File: config.mk
export PLATFORM = asap7
export DESIGN_NAME = mmio_console
export DESIGN_NICKNAME = d
export VERILOG_FILES = /design/src/rtl/mmio_console.sv
export SDC_FILE = /design/constraint.sdc
export NUM_CORES = 1
export LEC_CHECK = 0
export BUFFER_PORTS_ARGS = -buffer_cell BUFx4_ASAP7_75t_R
export CORE_ASPECT_RATIO = 2
export CORE_UTILIZATION = 50
export CORNER = TC
export CTS_CLUSTER_DIAMETER = 10
export DETAILED_ROUTE_END_ITERATION = 12
export PLACE_DENSITY = 0.75
export REMOVE_ABC_BUFFERS = 1
export SKIP_CTS_REPAIR_TIMING = 1
export SLEW_MARGIN = 15
export SYNTH_ARGS = -nofsm -noshare
export SYNTH_HDL_FRONTEND = slang
export SYNTH_SLANG_ARGS = --single-unit
File: constraint.sdc
# times in ps, capacitances in fF
create_clock -name clock -period 340 [get_ports clock]
set_input_delay 34 -clock clock [delete_from_list [all_inputs] [get_ports clock]]
set_output_delay 34 -clock clock [all_outputs]
set_load 2 [all_outputs]
File: src/rtl/mmio_console.sv
// mmio_console: memory-mapped console peripheral on the CPU data-memory bus.
// A 16-byte register window (TXDATA, STATUS, CYCLE, CTRL) sits at BASE.
// Bytes stored to TXDATA are queued in a FIFO and leave on a valid/ready
// byte stream. A free-running 32-bit cycle counter is also readable.
module mmio_console #(
    parameter logic [31:0] BASE  = 32'h0001_0000,
    parameter int          DEPTH = 8
) (
    input  logic        clock,
    input  logic        reset,
    input  logic        we,
    input  logic [1:0]  func_in,
    input  logic [2:0]  func_out,
    input  logic [31:0] address,
    input  logic [31:0] data_in,
    output logic [31:0] data_out,
    output logic        hit,
    output logic        out_valid,
    output logic [7:0]  out_data,
    input  logic        out_ready
);
    localparam int AW = $clog2(DEPTH);
    localparam int CW = AW + 1;
    localparam logic [CW-1:0] DEPTH_C = CW'(DEPTH);

    localparam logic [1:0] OFF_TX     = 2'd0;
    localparam logic [1:0] OFF_STATUS = 2'd1;
    localparam logic [1:0] OFF_CYCLE  = 2'd2;
    localparam logic [1:0] OFF_CTRL   = 2'd3;

    localparam logic [1:0] ST_SB = 2'b00;
    localparam logic [1:0] ST_SW = 2'b10;
    localparam logic [1:0] ST_RSV = 2'b11;

    typedef enum logic {IDLE, PRESENT} state_t;

    logic [7:0]    fifo_mem [DEPTH];
    logic [AW-1:0] wr_ptr;
    logic [AW-1:0] rd_ptr;
    logic [CW-1:0] count;
    logic          overflow;
    logic          enable;
    logic [31:0]   cycle;
    state_t        state_q;
    state_t        state_d;

    logic [1:0]    offset;
    logic          wr_en;
    logic          push_req;
    logic          push_ok;
    logic          pop;
    logic          can_load;
    logic          full;
    logic          empty;
    logic          ovf_set;
    logic          ovf_clr;

    logic [31:0]   word;
    logic [7:0]    lane_b;
    logic [15:0]   lane_h;
    logic [31:0]   fmt;

    // Sign-extend a byte lane to a full word.
    function automatic logic [31:0] sext_byte(input logic signed [7:0] b);
        logic signed [31:0] w;
        w = b;
        return w;
    endfunction

    // Sign-extend a halfword lane to a full word.
    function automatic logic [31:0] sext_half(input logic signed [15:0] h);
        logic signed [31:0] w;
        w = h;
        return w;
    endfunction

    assign offset   = address[3:2];
    assign hit      = (address[31:4] == BASE[31:4]);
    // Reserved store width is treated as no store at all.
    assign wr_en    = we && hit && (func_in != ST_RSV);
    assign push_req = wr_en && (offset == OFF_TX);
    assign empty    = (count == '0);
    assign full     = (count == DEPTH_C);
    assign can_load = enable && !empty;
    // A pop in the same cycle frees a slot, so a push into a full FIFO is kept.
    assign push_ok  = push_req && (!full || pop);
    assign ovf_set  = push_req && full && !pop;
    assign ovf_clr  = wr_en && (offset == OFF_CTRL) && data_in[2];

    // FIFO pointers and occupancy; pointers wrap naturally at DEPTH.
    always_ff @(posedge clock) begin
        if (reset) begin
            wr_ptr <= '0;
            rd_ptr <= '0;
            count  <= '0;
        end else begin
            if (push_ok) wr_ptr <= wr_ptr + AW'(1);
            if (pop)     rd_ptr <= rd_ptr + AW'(1);
            count <= count + CW'(push_ok) - CW'(pop);
        end
    end

    // FIFO storage; contents are meaningless outside the pointer range.
    always_ff @(posedge clock) begin
        if (push_ok) fifo_mem[wr_ptr] <= data_in[7:0];
    end

    // Sticky overflow and enable; a new overflow beats a clear in the same cycle.
    always_ff @(posedge clock) begin
        if (reset) begin
            overflow <= 1'b0;
            enable   <= 1'b0;
        end else begin
            if (ovf_set)      overflow <= 1'b1;
            else if (ovf_clr) overflow <= 1'b0;
            if (wr_en && (offset == OFF_CTRL)) enable <= data_in[0];
        end
    end

    // Free-running cycle counter; a word store overrides the increment.
    always_ff @(posedge clock) begin
        if (reset) begin
            cycle <= '0;
        end else if (wr_en && (offset == OFF_CYCLE) && (func_in == ST_SW)) begin
            cycle <= data_in;
        end else begin
            cycle <= cycle + 32'd1;
        end
    end

    // Output stage state register.
    always_ff @(posedge clock) begin
        if (reset) state_q <= IDLE;
        else       state_q <= state_d;
    end

    // Output stage next state: stay presenting while bytes keep flowing.
    always_comb begin
        state_d = state_q;
        unique case (state_q)
            IDLE:    if (can_load) state_d = PRESENT;
            PRESENT: if (out_ready && !can_load) state_d = IDLE;
            default: state_d = IDLE;
        endcase
    end

    // Output stage outputs: valid while presenting, pop whenever a load happens.
    always_comb begin
        out_valid = (state_q == PRESENT);
        pop       = can_load && ((state_q == IDLE) || out_ready);
    end

    // Presented byte register; only changes on a load so it stays stable.
    always_ff @(posedge clock) begin
        if (reset)    out_data <= 8'h00;
        else if (pop) out_data <= fifo_mem[rd_ptr];
    end

    // Combinational read path: word select, lane extraction, extension.
    always_comb begin
        word = '0;
        unique case (offset)
            OFF_TX:     word = '0;
            OFF_STATUS: word = {16'h0000, 8'(count), 5'b00000, overflow, full, empty};
            OFF_CYCLE:  word = cycle;
            OFF_CTRL:   word = {31'b0, enable};
            default:    word = '0;
        endcase
        lane_b = 8'(word >> {address[1:0], 3'b000});
        lane_h = 16'(word >> {address[1], 4'b0000});
        unique case (func_out)
            3'b000:  fmt = sext_byte(lane_b);
            3'b001:  fmt = sext_half(lane_h);
            3'b010:  fmt = word;
            3'b100:  fmt = {24'h000000, lane_b};
            3'b101:  fmt = {16'h0000, lane_h};
            default: fmt = '0;
        endcase
        data_out = hit ? fmt : 32'h0000_0000;
    end

endmodule

# [After elaboration in Yosys (flattened, before gate mapping)]
# Memory sizes are Yosys's and may differ from the RTL's. A register that Yosys moved wholly into a read port is not among the register bits.
# Cells that the tools add are included.
[totals] ff_bits=45 ram_bits=64 in_bits=73 word_cells=61 mem_count=1
[mem_list] name="fifo_mem" words=8 word_bits=8 rd=1 rd_ports_with_merged_regs=1 write_ports=1 line="37" rtl="logic [7:0] fifo_mem [DEPTH];"
[classes] n_addsub=5 eq_ne=11 n_shift=2 n_mux=11 n_bitwise=1 n_reduce_logical=23
[op_table] operator="one-hot mux 32 bit (5 select lines)" n=1
[op_table] operator="one-hot mux 32 bit (4 select lines)" n=1
[op_table] operator="2-to-1 mux 32 bit" n=2
[op_table] operator="adder 32 x 1 -> 32 bit, second input constant" n=1
[op_table] operator=">> shifter 32 x 5 -> 16 bit" n=1
[op_table] operator=">> shifter 32 x 5 -> 8 bit" n=1
[op_table] operator="== test 28 x 13 -> 1 bit, second input constant" n=1
[op_table] operator="logical AND 1 bit" n=13
[op_table] operator="adder 3 x 1 -> 3 bit, second input constant" n=2
[op_table] operator="== test 2 bit, second input constant" n=3
[op_table] operator="== test 3 bit, second input constant" n=2
[op_table] operator="2-to-1 mux 1 bit" n=6
[op_table] operator="adder 4 x 1 -> 4 bit" n=1
[op_table] operator="== test 4 bit, second input constant" n=1
[op_table] operator="zero test 1 bit" n=4
[op_table] operator="zero test 4 bit" n=1
[op_table] operator="subtractor 4 x 1 -> 4 bit" n=1
[op_table] operator="== test 3 x 1 -> 1 bit, second input constant" n=1
[op_table] operator="== test 3 x 2 -> 1 bit, second input constant" n=1
[op_table] operator="zero test 3 bit" n=1
[op_table] operator="== test 2 x 1 -> 1 bit, second input constant" n=1
[op_table] operator="zero test 2 bit" n=1
[op_table] operator="logical OR 1 bit" n=2
[op_table] operator="!= test 2 bit, second input constant" n=1
[op_table] operator="other kinds (3)" n=3

# [Logic depth before layout (Yosys ltp)]
# Gate-level depths: netlist of run 1.
[logic_depth] word_depth=8 ltp_mapped=10

# [Least setup slack after synthesis of run 1]
# Ideal clock, no wire load.
[synth_path] path_type="input-to-reg" startpoint="input port address[9]" endpoint="register count[2]" arrival_ps=361.8 required_ps=322.7 path_slack_ps=-39.1 stages=10 n_path_buf=1 cell_sequence="OR4x1 OR5x1 OR3x2 BUFx6f OR3x1 AO21x1 FAx1 XNOR2x2 XNOR2x2 AND2x2"
[synth_via] elab_chain_cells=7
[synth_lines] item="from (decl)" line="14" rtl="input logic [31:0] address,"
[synth_lines] item="== test 28 x 13 -> 1 bit" line="78" rtl="assign hit = (address[31:4] == BASE[31:4]);"
[synth_lines] item="logical AND 1 bit (2 in a row)" line="80" rtl="assign wr_en = we && hit && (func_in != ST_RSV);"
[synth_lines] item="logical AND 1 bit" line="81" rtl="assign push_req = wr_en && (offset == OFF_TX);"
[synth_lines] item="logical AND 1 bit" line="86" rtl="assign push_ok = push_req && (!full || pop);"
[synth_lines] item="adder 4 x 1 -> 4 bit" line="99" rtl="count <= count + CW'(push_ok) - CW'(pop);"
[synth_lines] item="subtractor 4 x 1 -> 4 bit" line="99"
[synth_lines] item="to (signal assigned)" line="99"
[synth_lines] item="to (decl)" line="40" rtl="logic [CW-1:0] count;"
# No other way between the ends.
# A chain may end at the register's enable or synchronous reset.

# [Worst setup path in the final report of run 1]
[layout_path] startpoint="register cycle[7]" endpoint="output port data_out[20]"
[layout_via] elab_chain_cells=4
[layout_lines] item="from (decl)" line="43" rtl="logic [31:0] cycle;"
[layout_lines] item="from (signal assigned)" line="125" rtl="cycle <= data_in;"
[layout_lines] item="from (signal assigned)" line="127" rtl="cycle <= cycle + 32'd1;"
[layout_lines] item="one-hot mux 32 bit (4 select lines)" line="162" rtl="unique case (offset)"
[layout_lines] item=">> shifter 32 x 5 -> 8 bit" line="169" rtl="lane_b = 8'(word >> {address[1:0], 3'b000});"
[layout_lines] item="one-hot mux 32 bit (5 select lines)" line="171" rtl="unique case (func_out)"
[layout_lines] item="2-to-1 mux 32 bit" line="179" rtl="data_out = hit ? fmt : 32'h0000_0000;"
[layout_lines] item="to (decl)" line="16" rtl="output logic [31:0] data_out,"
# No other way between the ends.

==> impl_summary.md, run 1 <==
Place
After legalization and detailed placement, the total HPWL measured around 1.7 mm. The count of buffers added on input and output ports is 114. The cell count after placement is 1105. The final RePlAce weighted congestion is between 0.5 and 0.6. The placement-stage worst setup slack is -30.8 ps.

Power and ir drop
The sequential share of power is around 43%. In this run, the clock network consumes 50.7% of the power. For this design the ratio of total power to cell area is roughly 7400 nW/µm². The net switching share of the total power is between 20% and 30%. The power share of the combinational group is ~6.5%.

The total chip power is approximately 0.96 mW. The internal portion of total power is between 0.7 and 0.8 mW. In this run the power spent charging and discharging nets is between 0.2 and 0.25 mW. The worst-case vdd ir drop is slightly below 0.005 V. The analysis attributes to cell leakage a power of 152 nW.

Clocking
The clock network latency to the later pin of the worst-skew pair is 84 ps. The maximum clock path buffer count is 2. The root buffer cell is BUFx4_ASAP7_75t_R. The H-tree depth is 4.

Counting the buffers created by CTS gives 17. Clock-pin slew was measured on the worst setup and hold paths at 14 ps. TritonCTS built the clock tree. The total number of clock tree sinks is approximately 120.

Floorplan
For this configuration, the core starts out at a cell density of slightly above 50%. In this run the vertical extent of the chip is roughly 22 µm. The horizontal die dimension is approximately 12 µm. The die footprint is between 200 and 300 µm². The I/O pin count is between 100 and 150. The floorplan core area is 200 µm². The number of cell rows is 74.

Yosys
The share of synthesized area occupied by flip-flops and latches is roughly 34%. The synthesized netlist cell count is around 850. The post-synthesis area per instance is between 0.1 and 0.15 µm². The count of yosys warnings during synthesis is 1. The most common cell in the synthesized netlist is NAND2x1_ASAP7_75t_R. The cell area that synthesis handed to floorplanning was a little over 100 µm².

Sorting the synthesized cells by area gives the leading types as DFFHQNx1_ASAP7_75t_R, OA21x2_ASAP7_75t_R, NAND2x1_ASAP7_75t_R. The cell taking the most area after synthesis is DFFHQNx1_ASAP7_75t_R. Ranked by instance count, the synthesized netlist is headed by NAND2x1_ASAP7_75t_R, OA21x2_ASAP7_75t_R, DFFHQNx1_ASAP7_75t_R.

After synthesis, the netlist uses 36 different library cells. The number of register bits inferred by synthesis is around 120. Counting flops with an async set or reset pin after synthesis yields a share of 0%. Among all flip-flop cells after synthesis, the most frequent one is DFFHQNx1_ASAP7_75t_R. The fraction of synthesized cell area taken by the top area cell type is 33.7%.

Flow run
The max-capacitance violation count is 0.

STA
Timing would allow up to ~2700 MHz. At the pin with the least slew margin, the transition time is 114 ps. The count of endpoints failing hold in the final timing report is 0.

In this run the tightest slew margin relative to its limit is 64.5%. The number of slew-limit violations in the final report came to 0. The post-route worst setup slack is -26.6 ps. Setup repair after global routing could not meet its margin everywhere. The post-route fraction of the period consumed by the critical path is 108%. The minimum clock period after layout is 367 ps. Across the routed clock network, the largest skew measured is between 5 and 6 ps. Setup violations remaining at the end of the flow were counted as 29.

Finish
The final cell count without fillers is roughly 1200. Of the cells placed in the final design, the portion with a size suffix greater than 1 is roughly 50%. The register area is between 30 and 40 µm². The layout-stage area growth over the synthesis result is 27.4%.

The total inserted antenna cells is 0. For this run, the post-layout net count is 1101. The filler cells instantiated in the layout total between 1000 and 1500. The multi-input combinational cells in the finished layout cover a total of a little under 60 µm².

Global route
The total overflow left after global routing is 0. The first-pass GRT wire length is around 3.6 mm. The total track usage is around a tenth. The pin count of the biggest net entering global routing is 39. The number of global-route vias before repair is 7565.

Route
The total routed wirelength is 2.33 mm. The number of design rule violations left after detail routing is 0. The first detailed-routing pass ran for 4 iterations. Across all layers, the routed design uses between 8000 and 9000 vias. After detailed routing, the number of vias per cell comes to 6.97. The post-detailed-route count of antenna-violating nets is 0.

The violation count after the first detailed-route iteration is 269. Dividing the detail-routed wire length by the instance count gives 1.96 µm.

Outcome
The checks that failed: negative setup slack. The flow ran to the end, but the final reports show violations.

Worst setup path
The critical path is of the reg2out type. The maximum net fanout on the critical path is 8. The required arrival time at the worst endpoint is between 300 and 400 ps.

STA classifies the critical path startpoint as a flip-flop. The data arrival time of the worst path is between 300 and 400 ps. The sort of element at the end of the critical path is a primary output.

Min path
The type of the worst min-delay path is in2reg.
-- power by group through the flow --
stage	registers (mW)	logic [mW]	clock network, mW
finish	0.411	0.0624	0.486
detailed placement	0.422	0.0538	0
global placement	0.422	0.0533	0
floorplan	0.423	0.0183	0
CTS	0.411	0.0539	0.488
global route	0.410	0.0648	0.503
-- kinds of logic after synthesis --
kind of cell,count (synthesis),synth area share [%]
AO/OA/AOI/OAI,238,25.7
XOR/XNOR,9,1.44
adder cells (fa/ha/maj),1,0.202
buffers and inverters,142,8.73
flip-flops,117,33.7
AND/OR/NAND/NOR,338,30.2
-- final cells by class --
type | count | share of cell area [%]
clock buffer | 27 | 4.00
tap | 148 | 3.35
inverter | 79 | 2.75
multi-input combinational | 587 | 45.5
sequential | 117 | 26.5
clock inverter | 3 | 0.226
timing repair buffer | 225 | 17.7
-- placed cells by master (no fill, tap or decap), types with 4 or more instances in the layout --
cell	count
OA21x2_ASAP7_75t_R	119
INVx1_ASAP7_75t_R	76
NOR2x1_ASAP7_75t_R	23
BUFx2_ASAP7_75t_R	40
XOR2x2_ASAP7_75t_R	4
XNOR2x2_ASAP7_75t_R	4
AO21x1_ASAP7_75t_R	21
OR3x1_ASAP7_75t_R	52
AND2x2_ASAP7_75t_R	49
AOI21x1_ASAP7_75t_R	8
AND3x1_ASAP7_75t_R	23
OR2x2_ASAP7_75t_R	19
AO32x1_ASAP7_75t_R	9
BUFx3_ASAP7_75t_R	58
BUFx4_ASAP7_75t_R	85
OR4x1_ASAP7_75t_R	20
OAI21x1_ASAP7_75t_R	15
OA211x2_ASAP7_75t_R	52
OR5x1_ASAP7_75t_R	13
NAND2x1_ASAP7_75t_R	127
BUFx6f_ASAP7_75t_R	40
BUFx4f_ASAP7_75t_R	8
DFFHQNx1_ASAP7_75t_R	114
OA222x2_ASAP7_75t_R	4
BUFx10_ASAP7_75t_R	20
-- layer usage --
layer	vias to the layer above	track usage [%]	routed length, µm
M1	3261	-	-
M2	4459	22.8	855
M3	456	21.9	1220
M4	82	2.32	185
M5	4	2.59	62
M6	0	0	2
M7	-	0	0
-- path summary, 6_finish.rpt --
path                                                from                       end  slack (ps)  cells after the start
worst max-delay path                 cycle[7]$_SDFF_PP0_              data_out[20]         -27                      8
worst min-delay path                          data_in[7]  fifo_mem[5][7]$_DFFE_PP_           8                      3
worst max register to register       count[1]$_SDFF_PP0_       count[2]$_SDFF_PP0_          -5                     10
worst min register to register  fifo_mem[1][6]$_DFFE_PP_  fifo_mem[1][6]$_DFFE_PP_          66                      2
-- metrics by stage --
stage               TNS (ps)  hold slack (ps)  cell area (µm²)  utilization (%)
global route            -917             4.56              129             64.6
detailed placement     -1406             63.9              118             59.0
floorplan              -1040             28.7             95.8                -
finish                  -634             7.74              129             64.6
CTS                    -1144            -24.0              123             61.7
global placement       -1158             63.7              118             59.0
-- flip-flops by register name (all words and copies together) (netlist names) --
| name | flops |
|---|---|
| rd_ptr | 3 |
| out_valid | 1 |
| overflow | 1 |
| fifo_mem | 64 |
| wr_ptr | 3 |
| cycle | 32 |
| count | 4 |
| enable | 1 |
| out_data | 8 |
-- worst max-delay path, stage by stage (launching register included) --
cell                  delay [ps]
DFFHQNx1_ASAP7_75t_R          54
BUFx3_ASAP7_75t_R             24
INVx3_ASAP7_75t_R              9
OA211x2_ASAP7_75t_R           31
AO21x1_ASAP7_75t_R            24
AND3x4_ASAP7_75t_R            29
OR2x6_ASAP7_75t_R             31
OA21x2_ASAP7_75t_R            27
BUFx6f_ASAP7_75t_R            18
Note: power is estimated with default switching activity, not from simulation.
==> inputs of run 2 (changes only) <==
RECOVER_POWER = 25   (was not set)
==> run 2 against run 1 <==
Net effect: the run still ends with negative setup slack unresolved; core utilization fell by 0.073 points; global-route usage did not move; die area did not move; sequential cell count did not move; routed wire length barely moved; via count fell by 0.38%; cell area fell by 0.11%; combinational power barely moved; first-iteration DRC count did not move; worst hold slack barely moved; critical endpoint unchanged; maximum frequency barely moved; critical path depth did not move.
==> impl_summary.md, run 2 (same netlist as run 1, synthesis figures left out) <==
Outcome
The run finished, with violations left. The final reports fail on negative setup slack.

Worst setup path
The sort of element at the end of the critical path is a primary output. The data arrival time of the worst path is between 300 and 400 ps. The startpoint identified for the worst register-to-register timing path is count[1]$_SDFF_PP0_. The source of the critical timing path is cycle[7]$_SDFF_PP0_.

The worst register-to-register path ends at count[2]$_SDFF_PP0_. The required arrival time at the worst endpoint is 306 ps. The maximum net fanout on the critical path is 8. The type of the setup path with the least slack is reg2out. STA classifies the critical path startpoint as a flip-flop. For the worst flop-to-flop path, the logic depth is 10. The reg2reg setup slack is -6 ps. Following the worst setup path forward leads to its endpoint at data_out[20].

Min path
The type of the worst min-delay path is in2reg.

Finish
From synthesis to final layout, the design area changed by 27.3%. Leaving out fill and tap cells, the most frequent cell in the layout is NAND2x1_ASAP7_75t_R. Ranked by flip-flop count, first place goes to fifo_mem. The largest registers in the layout are fifo_mem (64), cycle (32), out_data (8). The net count of the finished layout is 1101.

The number of antenna diodes in the final layout is 0. In the final layout, the share of cells above drive strength 1 is 50.5%. The count of cells in the finished layout, fillers not included, comes to between 1000 and 1500. The fill cell total of the finished layout is 1065. The library cells used most frequently in the layout, excluding fill and tap cells, are NAND2x1_ASAP7_75t_R, OA21x2_ASAP7_75t_R, DFFHQNx1_ASAP7_75t_R. The number of flip-flops under the largest register name is 64.

Power and ir drop
The sequential share of power is a little over two fifths. Internal power comes to 0.758 mW. Combinational logic is responsible for 6.5% of the overall power. The worst-case IR drop observed on VDD is about 0.0049 V. In this run, the clock network consumes between 50 and 60% of the power. The net switching component of the power is between 0.2 and 0.25 mW.

Summed over all cells, the static leakage comes to 151 nW. The net switching share of the total power is 21.0%. The power density of the placed cells is 7440 nW/µm².

STA
The number of slew-limit violations in the final report was 0. The minimum clock period after layout is 367 ps. The post-route fraction of the period consumed by the critical path is 108%.

The count of endpoints failing hold in the final timing report was 0. For this run, the top clock speed supported by timing is between 2000 and 3000 MHz. The final number of setup-violating endpoints is 29.

Setup repair after global routing could not meet its margin everywhere. The slew at the pin with the worst max-slew slack is 114 ps. The post-route worst setup slack is -26.6 ps.

The tightest slew margin relative to the limit is around 64%. On the final layout, the worst clock skew is 5.01 ps. The total negative slack for setup checks is -634 ps.

Place
At the end of routability-driven placement, the weighted congestion stood at 0.572. The half-perimeter wire length after placement is 1.66 mm. After detailed placement, the design holds a cell count of 1105. The number of port buffers is approximately 110.

Clocking
The CTS buffer count is 17. The root buffer cell is BUFx4_ASAP7_75t_R. TritonCTS built the clock tree. Clock-pin slew was measured on the worst setup and hold paths at about 14 ps. The maximum clock path buffer count is 2. The H-tree depth is 4.

The total number of clock tree sinks is approximately 120. At the later pin of the worst-skew pair, clock insertion delay measures 84 ps.

Floorplan
The die is ~22 µm tall. For this configuration, the core starts out at a cell density of 50.7%. The horizontal die dimension is ~12 µm. In this run the count of I/O pins placed on the die edge is ~120.

The number of cell rows is 74. The die covers 267 µm². The floorplan core area is between 150 and 200 µm².

Route
The first TritonRoute pass finished after 4 iterations. The number of design rule violations left after detail routing is 0. The violation count after the first detailed-route iteration is around 270. Dividing the detail-routed wire length by the instance count gives 1.96 µm. Dividing the detail-routed via count by the number of cells gives slightly below 7.

The number of vias after detailed routing is a little over 8000. Once detail routing completed, the nets flagged for antenna violations numbered 0. The routed design has 2.33 mm of wire.

Global route
The first-pass GRT wire length is ~3.6 mm. The total overflow left after global routing is 0. The pin count of the biggest net entering global routing is 39. Global routing used around a tenth of the available tracks across all layers.

The number of global-route vias before repair is approximately 7600.

Flow run
Max-cap violations in this run came to 0.
-- run 2: worst max-delay path: stages (launching register included) --
cell                  delay [ps]
DFFHQNx1_ASAP7_75t_R          54
BUFx3_ASAP7_75t_R             24
INVx3_ASAP7_75t_R              9
OA211x2_ASAP7_75t_R           31
AO21x1_ASAP7_75t_R            24
AND3x4_ASAP7_75t_R            29
OR2x6_ASAP7_75t_R             31
OA21x2_ASAP7_75t_R            27
BUFx6f_ASAP7_75t_R            18
-- run 2: per-layer routing --
layer  part of all wire [%]  wire, µm  global-route usage [%]  up-vias
M2                       37       854                    22.8     4430
M5                      2.7        63                    2.59        4
M4                      8.0       186                    2.32       84
M6                    0.086         2                       0        0
M3                       52      1220                    21.9      452
M7                        0         0                       0        -
M1                        -         -                       -     3261
-- run 2: per-stage QoR --
step | power, mW | utilization, % | hold WS [ps] | setup slack (ps) | area [µm²]
after floorplan | 0.442 | - | 28.7 | -64.2 | 95.8
after global placement | 0.476 | 59.0 | 63.7 | -28.3 | 118
after detailed placement | 0.476 | 59.0 | 63.9 | -30.8 | 118
after CTS | 0.953 | 61.7 | -24.0 | -49.3 | 123
after global routing | 0.977 | 64.5 | 4.56 | -35.7 | 129
final | 0.959 | 64.5 | 7.77 | -26.6 | 129
-- run 2: power groups by stage --
stage	clock, mW	combinational, mW	sequential, mW
detailed placement	0	0.0538	0.422
global route	0.503	0.0647	0.410
floorplan	0	0.0183	0.423
global placement	0	0.0533	0.422
finish	0.486	0.0623	0.411
CTS	0.488	0.0539	0.411
-- run 2: final cells by class --
type	instances	area, µm²	share of cell area [%]
Timing Repair Buffer	225	22.6	17.6
Clock inverter	3	0.292	0.226
Clock buffer	27	5.16	4.01
Multi-Input combinational cell	587	58.7	45.6
Sequential cell	117	34.2	26.5
Inverter	79	3.54	2.75
Tap cell	148	4.32	3.35
-- run 2: how the worst min path moves through the flow --
stage | start | to | slack, ps | cells past startpoint
2_1_floorplan | reset | cycle[14]$_SDFF_PP0_ | 29 | 1
3_3_place_gp | reset | cycle[30]$_SDFF_PP0_ | 64 | 2
3_5_place_dp | reset | cycle[30]$_SDFF_PP0_ | 64 | 2
4_1_cts | reset | cycle[30]$_SDFF_PP0_ | -24 | 2
5_1_grt | data_in[4] | fifo_mem[3][4]$_DFFE_PP_ | 5 | 3
6_report | data_in[7] | fifo_mem[5][7]$_DFFE_PP_ | 8 | 3
==> inputs of run 3 (changes only) <==
==> constraint.sdc (replaced) <==
# times in ps, capacitances in fF
create_clock -name clock -period 340 [get_ports clock]
set_input_delay 85 -clock clock [delete_from_list [all_inputs] [get_ports clock]]
set_output_delay 85 -clock clock [all_outputs]
set_load 1 [all_outputs]
==> run 3 against run 2 <==
Net effect: the flow still finishes with violations (negative setup slack); non-clock buffer count shrank 4; highest routed layer is now M5; sequential power is essentially flat; critical endpoint is now data_out[25]; sequential share of layout area shrank 0.45 points; via count is essentially flat; clock skew grew 0.99 ps.
==> impl_summary.md, run 3 (same netlist as run 1, synthesis figures left out) <==
Outcome
The flow ran to the end, but the final reports show violations. The final reports fail on negative setup slack.

STA
The minimum clock period after layout is between 400 and 500 ps. The post-route worst setup slack is -78.9 ps. The tightest slew margin relative to the limit is about two thirds. The count of endpoints failing hold in the final timing report is 0. The smallest hold slack is between 20 and 30 ps. The slew at the pin with the worst max-slew slack is 110 ps.

The post-route fraction of the period consumed by the critical path is 123%. The number of slew-limit violations in the final report came to 0. For this run, the top clock speed supported by timing is around 2400 MHz. Setup violations remaining at the end of the flow were counted as slightly above 50. The final clock skew is around 6 ps. Setup repair after global routing could not meet its margin everywhere.

Worst setup path
The critical path is of the in2out type. The maximum net fanout on the critical path is 8. The critical path startpoint category is an input port. Data arrives at the worst endpoint at between 300 and 400 ps. The required arrival time at the worst endpoint is roughly 260 ps.

The setup check on the worst reg-to-reg path leaves a slack of -12 ps. The sort of element at the end of the critical path is a primary output. The worst register-to-register path has a depth of 10. The capture instance of the worst register-to-register path is count[2]$_SDFF_PP0_. In this run the critical register-to-register path is launched from count[2]$_SDFF_PP0_.

Power and ir drop
VDD sags by at most a little under 0.004 V. In this run the static leakage power is 156 nW. The total chip power is between 0.9 and 1 mW.

Power spread over the standard cell area amounts to roughly 7600 nW/µm².

Flow run
Across the run, the number of max-cap violations was 0.

Finish
The register with the most flip-flops in the layout has 64 of them. The commonest non-fill, non-tap cell in the layout is NAND2x1_ASAP7_75t_R. For this run, the share of the core covered by cells in the final layout is 65.6%. Ranked by flip-flop count, first place goes to fifo_mem. Relative to the synthesized area, the layout overhead comes to 29.4%. The finished cells cover between 100 and 150 µm². 0 antenna diodes ended up in the layout. After filler insertion, the fill cell instance count of the layout stands at ~1000.

The number of nets in the layout is ~1100. Cells with a size suffix above 1 make up approximately 50% of the layout. The top cell types in the final layout, fill and taps aside, are NAND2x1_ASAP7_75t_R, OA21x2_ASAP7_75t_R, DFFHQNx1_ASAP7_75t_R.

In the final layout, the registers with the most flip-flops are fifo_mem (64), cycle (32), out_data (8).

Floorplan
The starting utilization of the core area is about half. The horizontal die dimension is 12.1 µm. The core region is between 150 and 200 µm². The die outline height is between 20 and 25 µm. For this design the top-level I/O count stands at about 120. The number of cell rows is between 70 and 80. The die covers 267 µm².

Min path
The endpoint of the worst hold-timing path is cycle[19]$_SDFF_PP0_. The worst hold path was traced through 2 stages. The path class of the tightest hold or removal check is in2reg. In this run the most critical hold path is launched from reset.

Clocking
TritonCTS created 17 clock buffers. The clock passes through at most 2 buffers. The clock slew seen by the registers of the worst setup and hold paths is between 15 and 20 ps. The later pin in the worst-skew pair is clocked with a latency of ~85 ps. The H-tree depth is 4. The TritonCTS clock tree is done. The root buffer cell is BUFx4_ASAP7_75t_R.

The clock drives 117 sinks.

Global route
The first global-routing pass estimated 3.67 mm of wire. The pin count of the biggest net entering global routing is 47. The total overflow left after global routing is 0. The number of global-route vias before repair is roughly 7700. The total track usage is about a tenth.

Place
The number of port buffers is approximately 110. The final RePlAce weighted congestion is 0.571. After detailed placement, the total cell area comes to roughly 120 µm². Summed over all nets, the half-perimeter wirelength after detailed placement is around 1.7 mm. The placement-stage worst setup slack is -106 ps.

Route
The violation count after the first detailed-route iteration is between 150 and 200. The average wire per standard cell is about 2 µm. The first TritonRoute pass finished after 4 iterations. For this block, the via count after detailed routing is between 8000 and 9000. The detail route stage leaves a number of antenna-violating nets equal to 0. The total routed wirelength is 2.37 mm.

The via-per-instance ratio is 6.95. The number of design rule violations left after detail routing is 0.
## run 3: worst max path at each step
stage | cells after the start | end | start | slack, ps
after detailed placement | 8 | data_out[29] | address[9] | -106
after floorplan | 6 | data_out[16] | address[9] | -98
final | 8 | data_out[25] | address[7] | -79
after CTS | 8 | data_out[29] | address[9] | -109
after global placement | 8 | data_out[30] | address[9] | -102
after global routing | 8 | data_out[25] | address[15] | -85
## run 3: per-stage QoR
stage	setup TNS (ps)	std cells
global route	-2808	1184
global placement	-9139	1138
floorplan	-7333	782
finish	-2440	1184
detailed placement	-9381	1138
CTS	-3163	1170
## run 3: power by group
part	total, mW	switching [mW]	internal, mW	leakage, nW
logic	0.0616	0.0267	0.0348	122
registers	0.410	0.000504	0.409	25.2
clock network	0.527	0.207	0.320	8.82
## run 3: critical path, stage by stage
cell	delay [ps]
BUFx4f_ASAP7_75t_R	13
OR4x1_ASAP7_75t_R	37
OR5x1_ASAP7_75t_R	42
OR3x2_ASAP7_75t_R	44
AOI21x1_ASAP7_75t_R	34
AND2x4_ASAP7_75t_R	34
OA21x2_ASAP7_75t_R	25
BUFx6f_ASAP7_75t_R	16
## run 3: layout make-up
type,count,area [µm²],area share (%)
Clock inverter,11,1.82,1.39
Multi-Input combinational cell,587,58.7,44.8
Tap cell,148,4.32,3.30
Inverter,79,3.50,2.67
Timing Repair Buffer,221,23.7,18.1
Sequential cell,117,34.1,26.1
Clock buffer,21,4.80,3.66
## run 3: metal layers
metal	vias to the layer above	wire, µm	global-route usage [%]
M7	-	0	0
M6	0	0	0
M5	0	80	3.20
M4	76	194	2.94
M3	447	1210	21.8
M2	4449	885	23.4
M1	3254	-	-
